--- src/rtl/lock_key_loader.sv ---
// Serial key loader for the XOR-locked c432 core: shifts in a key frame LSB first,
// verifies it and holds the key on keyinput. Optional parity check: KEYLD_PARITY_EN.
module lock_key_loader #(
  parameter int KEY_W = 32
) (
  input  logic             clk,
  input  logic             rst,
  input  logic             key_start,
  input  logic             key_clear,
  input  logic             key_sdi,
  input  logic             key_sden,
  output logic [KEY_W-1:0] keyinput,
  output logic             key_valid,
  output logic             key_err,
  output logic             busy
);

`ifdef KEYLD_PARITY_EN
  localparam int FRAME_W = KEY_W + 1;
`else
  localparam int FRAME_W = KEY_W;
`endif
  localparam int CNT_W = $clog2(FRAME_W + 1);
  localparam logic [CNT_W-1:0] LAST_BIT = CNT_W'(FRAME_W - 1);
  localparam logic [CNT_W-1:0] KEY_BITS = CNT_W'(KEY_W);

  typedef enum logic [2:0] {
    S_IDLE, S_SHIFT, S_CHECK, S_LOCKED, S_ERROR
  } state_e;

  state_e           state_q, state_d;
  logic [CNT_W-1:0] cnt_q, cnt_d;
  logic [KEY_W-1:0] shadow_q, shadow_d;
  logic [KEY_W-1:0] active_q, active_d;
  logic             key_valid_q, key_valid_d;
  logic             busy_q, busy_d;
  logic             check_ok;

`ifdef KEYLD_PARITY_EN
  logic parity_q, parity_d;
  logic key_err_q, key_err_d;
  // Even parity over the whole frame: the accumulated XOR must be zero.
  assign check_ok = ~parity_q;
`else
  assign check_ok = 1'b1;
`endif

  always_comb begin
    state_d  = state_q;
    cnt_d    = cnt_q;
    shadow_d = shadow_q;
    active_d = active_q;
`ifdef KEYLD_PARITY_EN
    parity_d = parity_q;
`endif
    if (key_clear) begin
      state_d  = S_IDLE;
      active_d = '0;
    end else if (key_start) begin
      // Any restart re-locks the core until the new frame verifies.
      state_d  = S_SHIFT;
      cnt_d    = '0;
      shadow_d = '0;
      active_d = '0;
`ifdef KEYLD_PARITY_EN
      parity_d = 1'b0;
`endif
    end else begin
      unique case (state_q)
        S_SHIFT: begin
          if (key_sden) begin
            if (cnt_q < KEY_BITS)
              shadow_d = {key_sdi, shadow_q[KEY_W-1:1]};
`ifdef KEYLD_PARITY_EN
            parity_d = parity_q ^ key_sdi;
`endif
            cnt_d = cnt_q + 1'b1;
            if (cnt_q == LAST_BIT)
              state_d = S_CHECK;
          end
        end
        S_CHECK: begin
          if (check_ok) begin
            active_d = shadow_q;
            state_d  = S_LOCKED;
          end else begin
            state_d  = S_ERROR;
          end
        end
        default: ;
      endcase
    end

    // Status flags are registered from the next state so they track it exactly.
    key_valid_d = (state_d == S_LOCKED);
    busy_d      = (state_d == S_SHIFT) || (state_d == S_CHECK);
`ifdef KEYLD_PARITY_EN
    key_err_d   = (state_d == S_ERROR);
`endif
  end

  always_ff @(posedge clk) begin
    if (rst) begin
      state_q     <= S_IDLE;
      cnt_q       <= '0;
      shadow_q    <= '0;
      active_q    <= '0;
      key_valid_q <= 1'b0;
      busy_q      <= 1'b0;
`ifdef KEYLD_PARITY_EN
      parity_q    <= 1'b0;
      key_err_q   <= 1'b0;
`endif
    end else begin
      state_q     <= state_d;
      cnt_q       <= cnt_d;
      shadow_q    <= shadow_d;
      active_q    <= active_d;
      key_valid_q <= key_valid_d;
      busy_q      <= busy_d;
`ifdef KEYLD_PARITY_EN
      parity_q    <= parity_d;
      key_err_q   <= key_err_d;
`endif
    end
  end

  assign keyinput  = active_q;
  assign key_valid = key_valid_q;
  assign busy      = busy_q;
`ifdef KEYLD_PARITY_EN
  assign key_err   = key_err_q;
`else
  assign key_err   = 1'b0;
`endif

endmodule
--- config.mk ---
export PLATFORM = ihp-sg13g2
export DESIGN_NAME = lock_key_loader
export DESIGN_NICKNAME = d
export VERILOG_FILES = /design/src/rtl/lock_key_loader.sv
export SDC_FILE = /design/constraint.sdc
export NUM_CORES = 1
export LEC_CHECK = 0
export ABC_AREA = 1
export BUFFER_PORTS_ARGS = -buffer_cell sg13g2_buf_2
export CORE_MARGIN = 20
export CORE_UTILIZATION = 55
export DETAILED_ROUTE_END_ITERATION = 16
export PLACE_DENSITY_LB_ADDON = 0.2
export SETUP_SLACK_MARGIN = 0.05
export SLEW_MARGIN = 20
export SYNTH_ARGS = -nofsm -noshare
export SYNTH_HDL_FRONTEND = slang
export SYNTH_SLANG_ARGS = --single-unit
--- constraint.sdc ---
create_clock -name clk -period 1.7 [get_ports clk]
set_clock_uncertainty 0.2 [all_clocks]
set_input_delay 0.255 -clock clk [delete_from_list [all_inputs] [get_ports clk]]
set_output_delay 0.255 -clock clk [all_outputs]
set_load 0.03 [all_outputs]
==> impl_metrics.ini, run 1 <==
[status]
status = finished with violations
violations = max-fanout violations

[grt]
overflow = 0
track_usage = 0.0643
grt_first_pass_wirelength_mm = 15.7
antenna_found_initial = 0
grt_start_max_net_pins = 17
grt_pass1_vias = 2705

[setup_path]
cp_cell_sequence = dlygate4sd3_1, buf_2, inv_1, nand3_1, nor2_2, buf_1, nand3_1, a21oi_1
startpoint_type = input port
endpoint_kind = flop
cpMostUsedCell = nand3_1
worst_ep_required_time_ns = 1.70
path_class = input port to flop
slowest_stage = dlygate4sd3_1
path_buf_inv = 4
critPathArrivalTime_ns = 1.50
cpPeakStageDelay_ns = 0.36
path_max_fanout = 8
path_delay_family = buffers and inverters

[clocking]
clk_latency_ns = 0.33
clk_pin_slew_worst_paths_ns = 0.03
cts_max_level = 4
clock_path_buffers = 2
cts-buffers-inserted = 17
cts_setup_buffers = 0
cts_tree = built
ctsResizeCount = 0
root_buffer = buf_4
ctsHoldBuffers = 5
cts_sinks = 75

[drt]
dr.first_iter.drc_count = 88
avgRoutedWirePerCell_um = 18.6
viasPerCell = 5.10
vias = 2593
antenna_left = 0
route.detailed.drc = 0
first_pass_iters = 4
wl_mm = 9.44

[yosys]
ys_types = 20
yosysWarnings = 1
synthSimpleGateAreaFrac = 0.143
ys_ff_latch = 75
synthCells = 351
synth_mux_area_frac = 0
synth_comb_area_leader = compound AO/OA/AOI/OAI gates
synth_compound_area_frac = 0.159
synth_xor_area_frac = 0
netlist_area_mm2 = 0.00598
synth_top_cell_by_area = dfrbpq_1
ys_seq_area_frac = 0.614
yosys-top-cells-area = dfrbpq_1 (61%), a21oi_1 (11%), nand3_1 (5.9%), o21ai_1 (5.3%), nand2_1 (5.0%)
postSynthAreaPerCell_um2 = 17.0
synth_top_area_frac = 0.614

[power]
peakVddDrop_uv = 4790
p_leak_uw = 0.203
power_density_mw_per_mm2 = 488

[die]
start_util = 0.587
ios = 41
core_region_area_mm2 = 0.0102
die_area_mm2 = 0.0208
rows = 26
taps = 0
dieWidth_um = 144
die_y_um = 144

[worst_hold_path]
hp-class = input port to flop

[cells_and_area]
drive_gt1_frac = 0.138
stdcell_count = 508
area_delta_synth_final_pct = 24.9
final_nets = 511
n_antenna_cell = 0
fin_area_mm2 = 0.00747

[placement]
placed_cells = 481
port_buffers = 39
gp_congestion = 0.497
post_dp_cell_area_mm2 = 0.00697
dp_hpwl_mm = 7.26

[timing]
final.setup.tns_ns = 0
fmax_mhz = 667
fin_crit_sh = 0.882
setup_viol = 0
fin_crit_ns = 1.50
slew_headroom = 0.915
drv_fanout = 1
rsz0062_at_grt = no
slew_violations = 0
worst_pin_slew_ns = 0.212
hold_viol = 0

[flow_run]
cap_violations = 0
-- path summary, 6_finish.rpt --
path	from	endpoint	slack [ns]	depth (start not counted)
worst min register to register	keyinput[15]$_SDFFE_PP0P_	keyinput[15]$_SDFFE_PP0P_	0.08	2
worst max-delay path	key_clear	shadow_q[2]$_SDFFE_PP0P_	0.20	8
worst max register to register	state_q[0]$_SDFF_PP0_	shadow_q[2]$_SDFFE_PP0P_	0.24	7
worst min-delay path	key_start	cnt_q[5]$_SDFFE_PP0P_	0.04	4
-- worst register-to-register path, stage delays in order (launching register included) --
cell      delay [ns]
dfrbpq_1        0.23
inv_4           0.04
nor3_2          0.10
nand3_1         0.15
nor2_2          0.19
buf_1           0.20
nand3_1         0.11
a21oi_1         0.10
-- synthesized netlist by cell type --
| cell | count |
|---|---|
| nand2b_1 | 1 |
| nand2_1 | 41 |
| tiehi | 1 |
| nor2_2 | 1 |
| nor3_2 | 2 |
| tielo | 1 |
| buf_4 | 3 |
| dfrbpq_1 | 75 |
| nor2_1 | 10 |
| buf_8 | 3 |
| inv_4 | 1 |
| buf_1 | 14 |
| a21oi_1 | 70 |
| o21ai_1 | 35 |
| nand3_1 | 39 |
| buf_2 | 3 |
| nor3_1 | 4 |
| nand2_2 | 2 |
| inv_1 | 43 |
| nor2b_1 | 2 |
-- cell usage in the layout, fill, tap and decap left out, types with 2 or more instances in the layout --
cell	instances
nor3_1	4
inv_1	48
buf_1	32
o21ai_1	35
tiehi	75
buf_8	18
buf_4	2
nor2b_1	2
nand3_1	39
nor3_2	2
nor2_1	10
buf_2	44
nand2_1	41
nand2_2	2
dfrbpq_1	75
dlygate4sd3_1	5
a21oi_1	70
-- layout make-up --
class | count | area, um^2
multi-input combinational | 207 | 1810
inverter | 44 | 245
sequential | 75 | 3670
fill | 486 | 2720
clock inverter | 5 | 27.2
timing repair buffer | 84 | 775
tie | 76 | 552
clock buffer | 17 | 392
-- metal layers --
metal	GRT usage	wire length, um	share of wire	up-vias
Metal1	-	-	-	1455
Metal3	0.101	3940	0.42	35
Metal5	0	0	0	-
Metal2	0.164	5380	0.57	1103
Metal4	0	123	0.013	0
-- cells by family after synthesis --
family	after synthesis
AO/OA/AOI/OAI	105
buffers and inverters	67
flip-flops	75
other	2
AND/OR/NAND/NOR	102
-- metrics by stage --
stage / power, uW / worst slack (ns) / utilization / hold slack, ns
2_1_floorplan: 2470 / 0.475 / - / 0.0646
3_3_place_gp: 2490 / 0.304 / 0.684 / 0.0770
3_5_place_dp: 2490 / 0.257 / 0.684 / 0.0792
4_1_cts: 3670 / 0.213 / 0.733 / 0.0352
5_1_grt: 3750 / 0.137 / 0.733 / 0.0391
6_report: 3640 / 0.201 / 0.733 / 0.0429
-- sequential cells by signal (all words and copies together), names as in the netlist --
signal and count:
busy 1, keyinput 32, shadow_q 32, key_valid 1, cnt_q 6, state_q 3
-- power by group --
part           switching (uW)  internal, uW
combinational            64.0          24.8
clock                     448           717
sequential               1.40          2390
total                     513          3130
(Power assumes the default switching activity.)
==> inputs of run 2 (changes only) <==
--- a/config.mk
+++ b/config.mk
@@ -10,7 +10,7 @@
 export CORE_MARGIN = 20
 export CORE_UTILIZATION = 55
 export DETAILED_ROUTE_END_ITERATION = 16
-export PLACE_DENSITY_LB_ADDON = 0.2
+export PLACE_DENSITY = 0.82
 export SETUP_SLACK_MARGIN = 0.05
 export SLEW_MARGIN = 20
 export SYNTH_ARGS = -nofsm -noshare
==> impl_metrics.ini, run 2 (synthesis results as in run 1) <==
[grt]
grt_pass1_vias = 2792
overflow = 0
track_usage = 0.0674
grt_start_max_net_pins = 17
antenna_found_initial = 0
grt_first_pass_wirelength_mm = 16.2

[placement]
gp_congestion = 0.505
port_buffers = 39
dp_hpwl_mm = 7.59

[drt]
first_pass_iters = 4
viasPerCell = 5.30
vias = 2699
dr_wl_metal3_mm = 4.21
antenna_left = 0
avgRoutedWirePerCell_um = 19.2
wl_metal2_mm = 5.35
wl_mm = 9.75
wl_metal4_um = 196
route.detailed.drc = 0
dr.first_iter.drc_count = 143

[power]
peakVddDrop_uv = 6460
p_switching_uw = 504
p_seq_frac = 0.658
total_power_uw = 3630
p_leak_uw = 0.211
p_sw_frac = 0.139
pwr-share-clk = 0.318
intPower_uw = 3130
combPwrFrac = 0.025
power_density_mw_per_mm2 = 489

[clocking]
clk_pin_slew_worst_paths_ns = 0.03
cts-buffers-inserted = 17
cts_setup_buffers = 0
cts_tree = built
clock_path_buffers = 2
root_buffer = buf_4
cts_sinks = 75
clk_latency_ns = 0.33
cts_max_level = 4

[timing]
slew_headroom = 0.901
fmax_mhz = 661
rsz0062_at_grt = no
final.setup.tns_ns = 0
fin_crit_ns = 1.51
slew_violations = 0
fin_crit_sh = 0.890
hold_viol = 0
setup_viol = 0
drv_fanout = 1
worst_pin_slew_ns = 0.249

[cells_and_area]
drive_gt1_frac = 0.128
n_antenna_cell = 0
fillers = 460
final_nets = 512
most-common-layout-cells = dfrbpq_1 (75), tiehi (75), a21oi_1 (70), inv_1 (48)
area_delta_synth_final_pct = 24.4
multiInputGateArea_mm2 = 0.00181
ff_latch_area_mm2 = 0.00367

[die]
ios = 41
rows = 26
taps = 0
start_util = 0.587
core_region_area_mm2 = 0.0102
die_y_um = 144
dieWidth_um = 144
die_area_mm2 = 0.0208

[setup_path]
worst_ep_required_time_ns = 1.72
endpoint_kind = flop
path_max_fanout = 8
r2r_slack_ns = 0.25
critPathArrivalTime_ns = 1.53
path_class = input port to flop
startpoint_type = input port

[status]
violations = max-fanout violations
status = finished with violations

[flow_run]
cap_violations = 0

[worst_hold_path]
hp-class = input port to flop
-- run 2: final cells by class --
| type | instances | share of cell area |
|---|---|---|
| Inverter | 44 | 0.0329 |
| Clock inverter | 5 | 0.00366 |
| Sequential cell | 75 | 0.494 |
| Clock buffer | 17 | 0.0527 |
| Timing Repair Buffer | 85 | 0.100 |
| Multi-Input combinational cell | 207 | 0.243 |
| Tie cell | 76 | 0.0741 |
-- run 2: layer usage --
metal	vias to the layer above	track usage	part of all wire
Metal2	1198	0.174	0.55
Metal1	1459	-	-
Metal4	0	0	0.020
Metal5	-	0	0
Metal3	42	0.104	0.43
-- run 2: final timing paths --
check / from / endpoint / cells past startpoint
worst max register to register: state_q[0]$_SDFF_PP0_ / shadow_q[20]$_SDFFE_PP0P_ / 7
worst min-delay path: key_start / keyinput[28]$_SDFFE_PP0P_ / 4
worst max-delay path: rst / busy$_SDFF_PP0_ / 6
worst min register to register: keyinput[19]$_SDFFE_PP0P_ / keyinput[19]$_SDFFE_PP0P_ / 2
-- run 2: what timing repair did --
item | 4_1_cts | 5_1_grt
gates resized for setup | 0 | 0
setup endpoints to repair | 0 | 0
hold endpoints to repair | 11 | 0
hold buffers | 5 | 0
-- run 2: worst max-delay path, cell delays in order --
cell           delay (ns)
dlygate4sd3_1        0.36
buf_2                0.09
buf_1                0.15
buf_1                0.18
nor3_1               0.12
dlygate4sd3_1        0.39
-- run 2: power by group through the flow --
stage | Combinational (uW) | Clock [uW] | Sequential (uW)
floorplan | 57.6 | 0 | 2420
global placement | 76.2 | 0 | 2410
detailed placement | 78.9 | 0 | 2410
CTS | 85.9 | 1190 | 2390
global route | 102 | 1260 | 2390
finish | 89.4 | 1150 | 2390
-- run 2: metrics by stage --
step           setup WS, ns  utilization  instance area [um^2]  cells  hold slack, ns
3_5_place_dp          0.256        0.681                  6940    482          0.0783
6_report              0.186        0.730                  7440    509          0.0298
3_3_place_gp          0.328        0.681                  6940    482          0.0746
2_1_floorplan         0.475            -                  6520    425          0.0646
4_1_cts               0.178        0.730                  7440    509          0.0124
5_1_grt              0.0960        0.730                  7440    509          0.0144
==> inputs of run 3 (changes only) <==
==> constraint.sdc (replaced) <==
create_clock -name clk -period 1.7 [get_ports clk]
set_clock_uncertainty 0.2 [all_clocks]
set_input_delay 0.17 -clock clk [delete_from_list [all_inputs] [get_ports clk]]
set_output_delay 0.17 -clock clk [all_outputs]
set_load 0.03 [all_outputs]
==> impl_metrics.ini, run 3 (synthesis results as in run 1) <==
[worst_hold_path]
hp-class = flop to flop
hold_start = keyinput[5]$_SDFFE_PP0P_
worstHoldPathCells = 2

[drt]
wl_mm = 9.83
wl_metal4_um = 252
dr.first_iter.drc_count = 215
wl_metal2_mm = 5.56
avgRoutedWirePerCell_um = 19.4
route.detailed.drc = 0
first_pass_iters = 4
dr_wl_metal3_mm = 4.01
antenna_left = 0
vias = 2652
viasPerCell = 5.23

[die]
dieWidth_um = 144
core_region_area_mm2 = 0.0102
rows = 26
ios = 41
die_area_mm2 = 0.0208
start_util = 0.587
taps = 0
die_y_um = 144

[placement]
dp_hpwl_mm = 7.57
gp_congestion = 0.500
pre_cts_slack_ns = 0.321
port_buffers = 39
post_dp_cell_area_mm2 = 0.00691

[grt]
grt_start_max_net_pins = 17
track_usage = 0.0664
antenna_found_initial = 0
grt_pass1_vias = 2648
overflow = 0
grt_first_pass_wirelength_mm = 15.9

[power]
intPower_uw = 3130
p_leak_uw = 0.209
p_switching_uw = 517
p_seq_frac = 0.655
combPwrFrac = 0.025
p_sw_frac = 0.142
pwr-share-clk = 0.320
power_density_mw_per_mm2 = 491
peakVddDrop_uv = 4800

[timing]
slew_violations = 0
rsz0062_at_grt = no
final.setup.tns_ns = 0
slew_headroom = 0.908
fin_crit_sh = 0.887
hold_viol = 0
setup_viol = 0
fmax_mhz = 663
worst_pin_slew_ns = 0.232
drv_fanout = 1
fin_crit_ns = 1.51
timing.final.ws_setup_ns = 0.192

[clocking]
root_buffer = buf_4
clock_path_buffers = 2
ctsHoldBuffers = 7
cts_tree = built
cts-buffers-inserted = 17
cts_sinks = 75
cts_max_level = 4
clk_pin_slew_worst_paths_ns = 0.03
cts_setup_buffers = 0
ctsResizeCount = 0
clk_latency_ns = 0.34

[setup_path]
endpoint_kind = flop
setup.worst_path.start = cnt_q[0]$_SDFFE_PP0P_
path_class = flop to flop
path_max_fanout = 4
critPathArrivalTime_ns = 1.53
worst_ep_required_time_ns = 1.72
r2r_cells = 5
r2r-start = cnt_q[0]$_SDFFE_PP0P_
startpoint_type = flop

[cells_and_area]
area_delta_synth_final_pct = 24.4
drive_gt1_frac = 0.130
most-common-layout-cells = dfrbpq_1 (75), tiehi (75), a21oi_1 (70), inv_1 (48), buf_2 (43)
fin_area_mm2 = 0.00744
utilization = 0.730
final_nets = 510
n_antenna_cell = 0

[status]
status = finished with violations
violations = max-fanout violations

[flow_run]
cap_violations = 0
run 3: changes by cell type in the layout (fill, tap and decap cells not counted):
cell | before | now
dlygate4sd3_1 | 5 | 7
buf_1 | 38 | 33
buf_4 | 2 | 1
buf_2 | 41 | 43
run 3: path summary, 6_finish.rpt:
kind	slack (ns)	endpoint
worst max-delay path	0.19	state_q[1]$_SDFF_PP0_
worst min-delay path	0.09	keyinput[5]$_SDFFE_PP0P_
worst max register to register	0.19	state_q[1]$_SDFF_PP0_
worst min register to register	0.09	keyinput[5]$_SDFFE_PP0P_
run 3: through the flow:
stage                     total power [uW]  cells  hold WS [ns]
after detailed placement              2490    478        0.0786
after global routing                  3740    507        0.0999
after floorplan                       2470    425        0.0287
after global placement                2490    478        0.0747
after CTS                             3660    507        0.0883
final                                 3650    507        0.0870
run 3: area by class of cell:
cell class                 instances  area (um^2)
timing repair buffer              83          744
sequential                        75         3670
multi-input combinational        207         1810
clock inverter                     5         27.2
clock buffer                      17          392
tie                               76          552
fill                             469         2750
inverter                          44          245
run 3: layer usage:
| metal | track usage | share of wire |
|---|---|---|
| Metal2 | 0.179 | 0.57 |
| Metal3 | 0.0972 | 0.41 |
| Metal4 | 0 | 0.026 |
| Metal5 | 0 | 0.00031 |
run 3: critical path, cell delays in order, from the launching register on:
cell and delay, ns:
dfrbpq_1 0.21, nand2_1 0.14, nor3_1 0.22, nand3_1 0.16
a21oi_1 0.08, dlygate4sd3_1 0.38
run 3: power groups by stage:
stage               registers, uW  clock network, uW  logic [uW]
detailed placement           2410                  0        77.4
finish                       2390               1170        90.5
global route                 2390               1250         102
global placement             2410                  0        75.7
floorplan                    2420                  0        57.6
CTS                          2390               1190        85.8
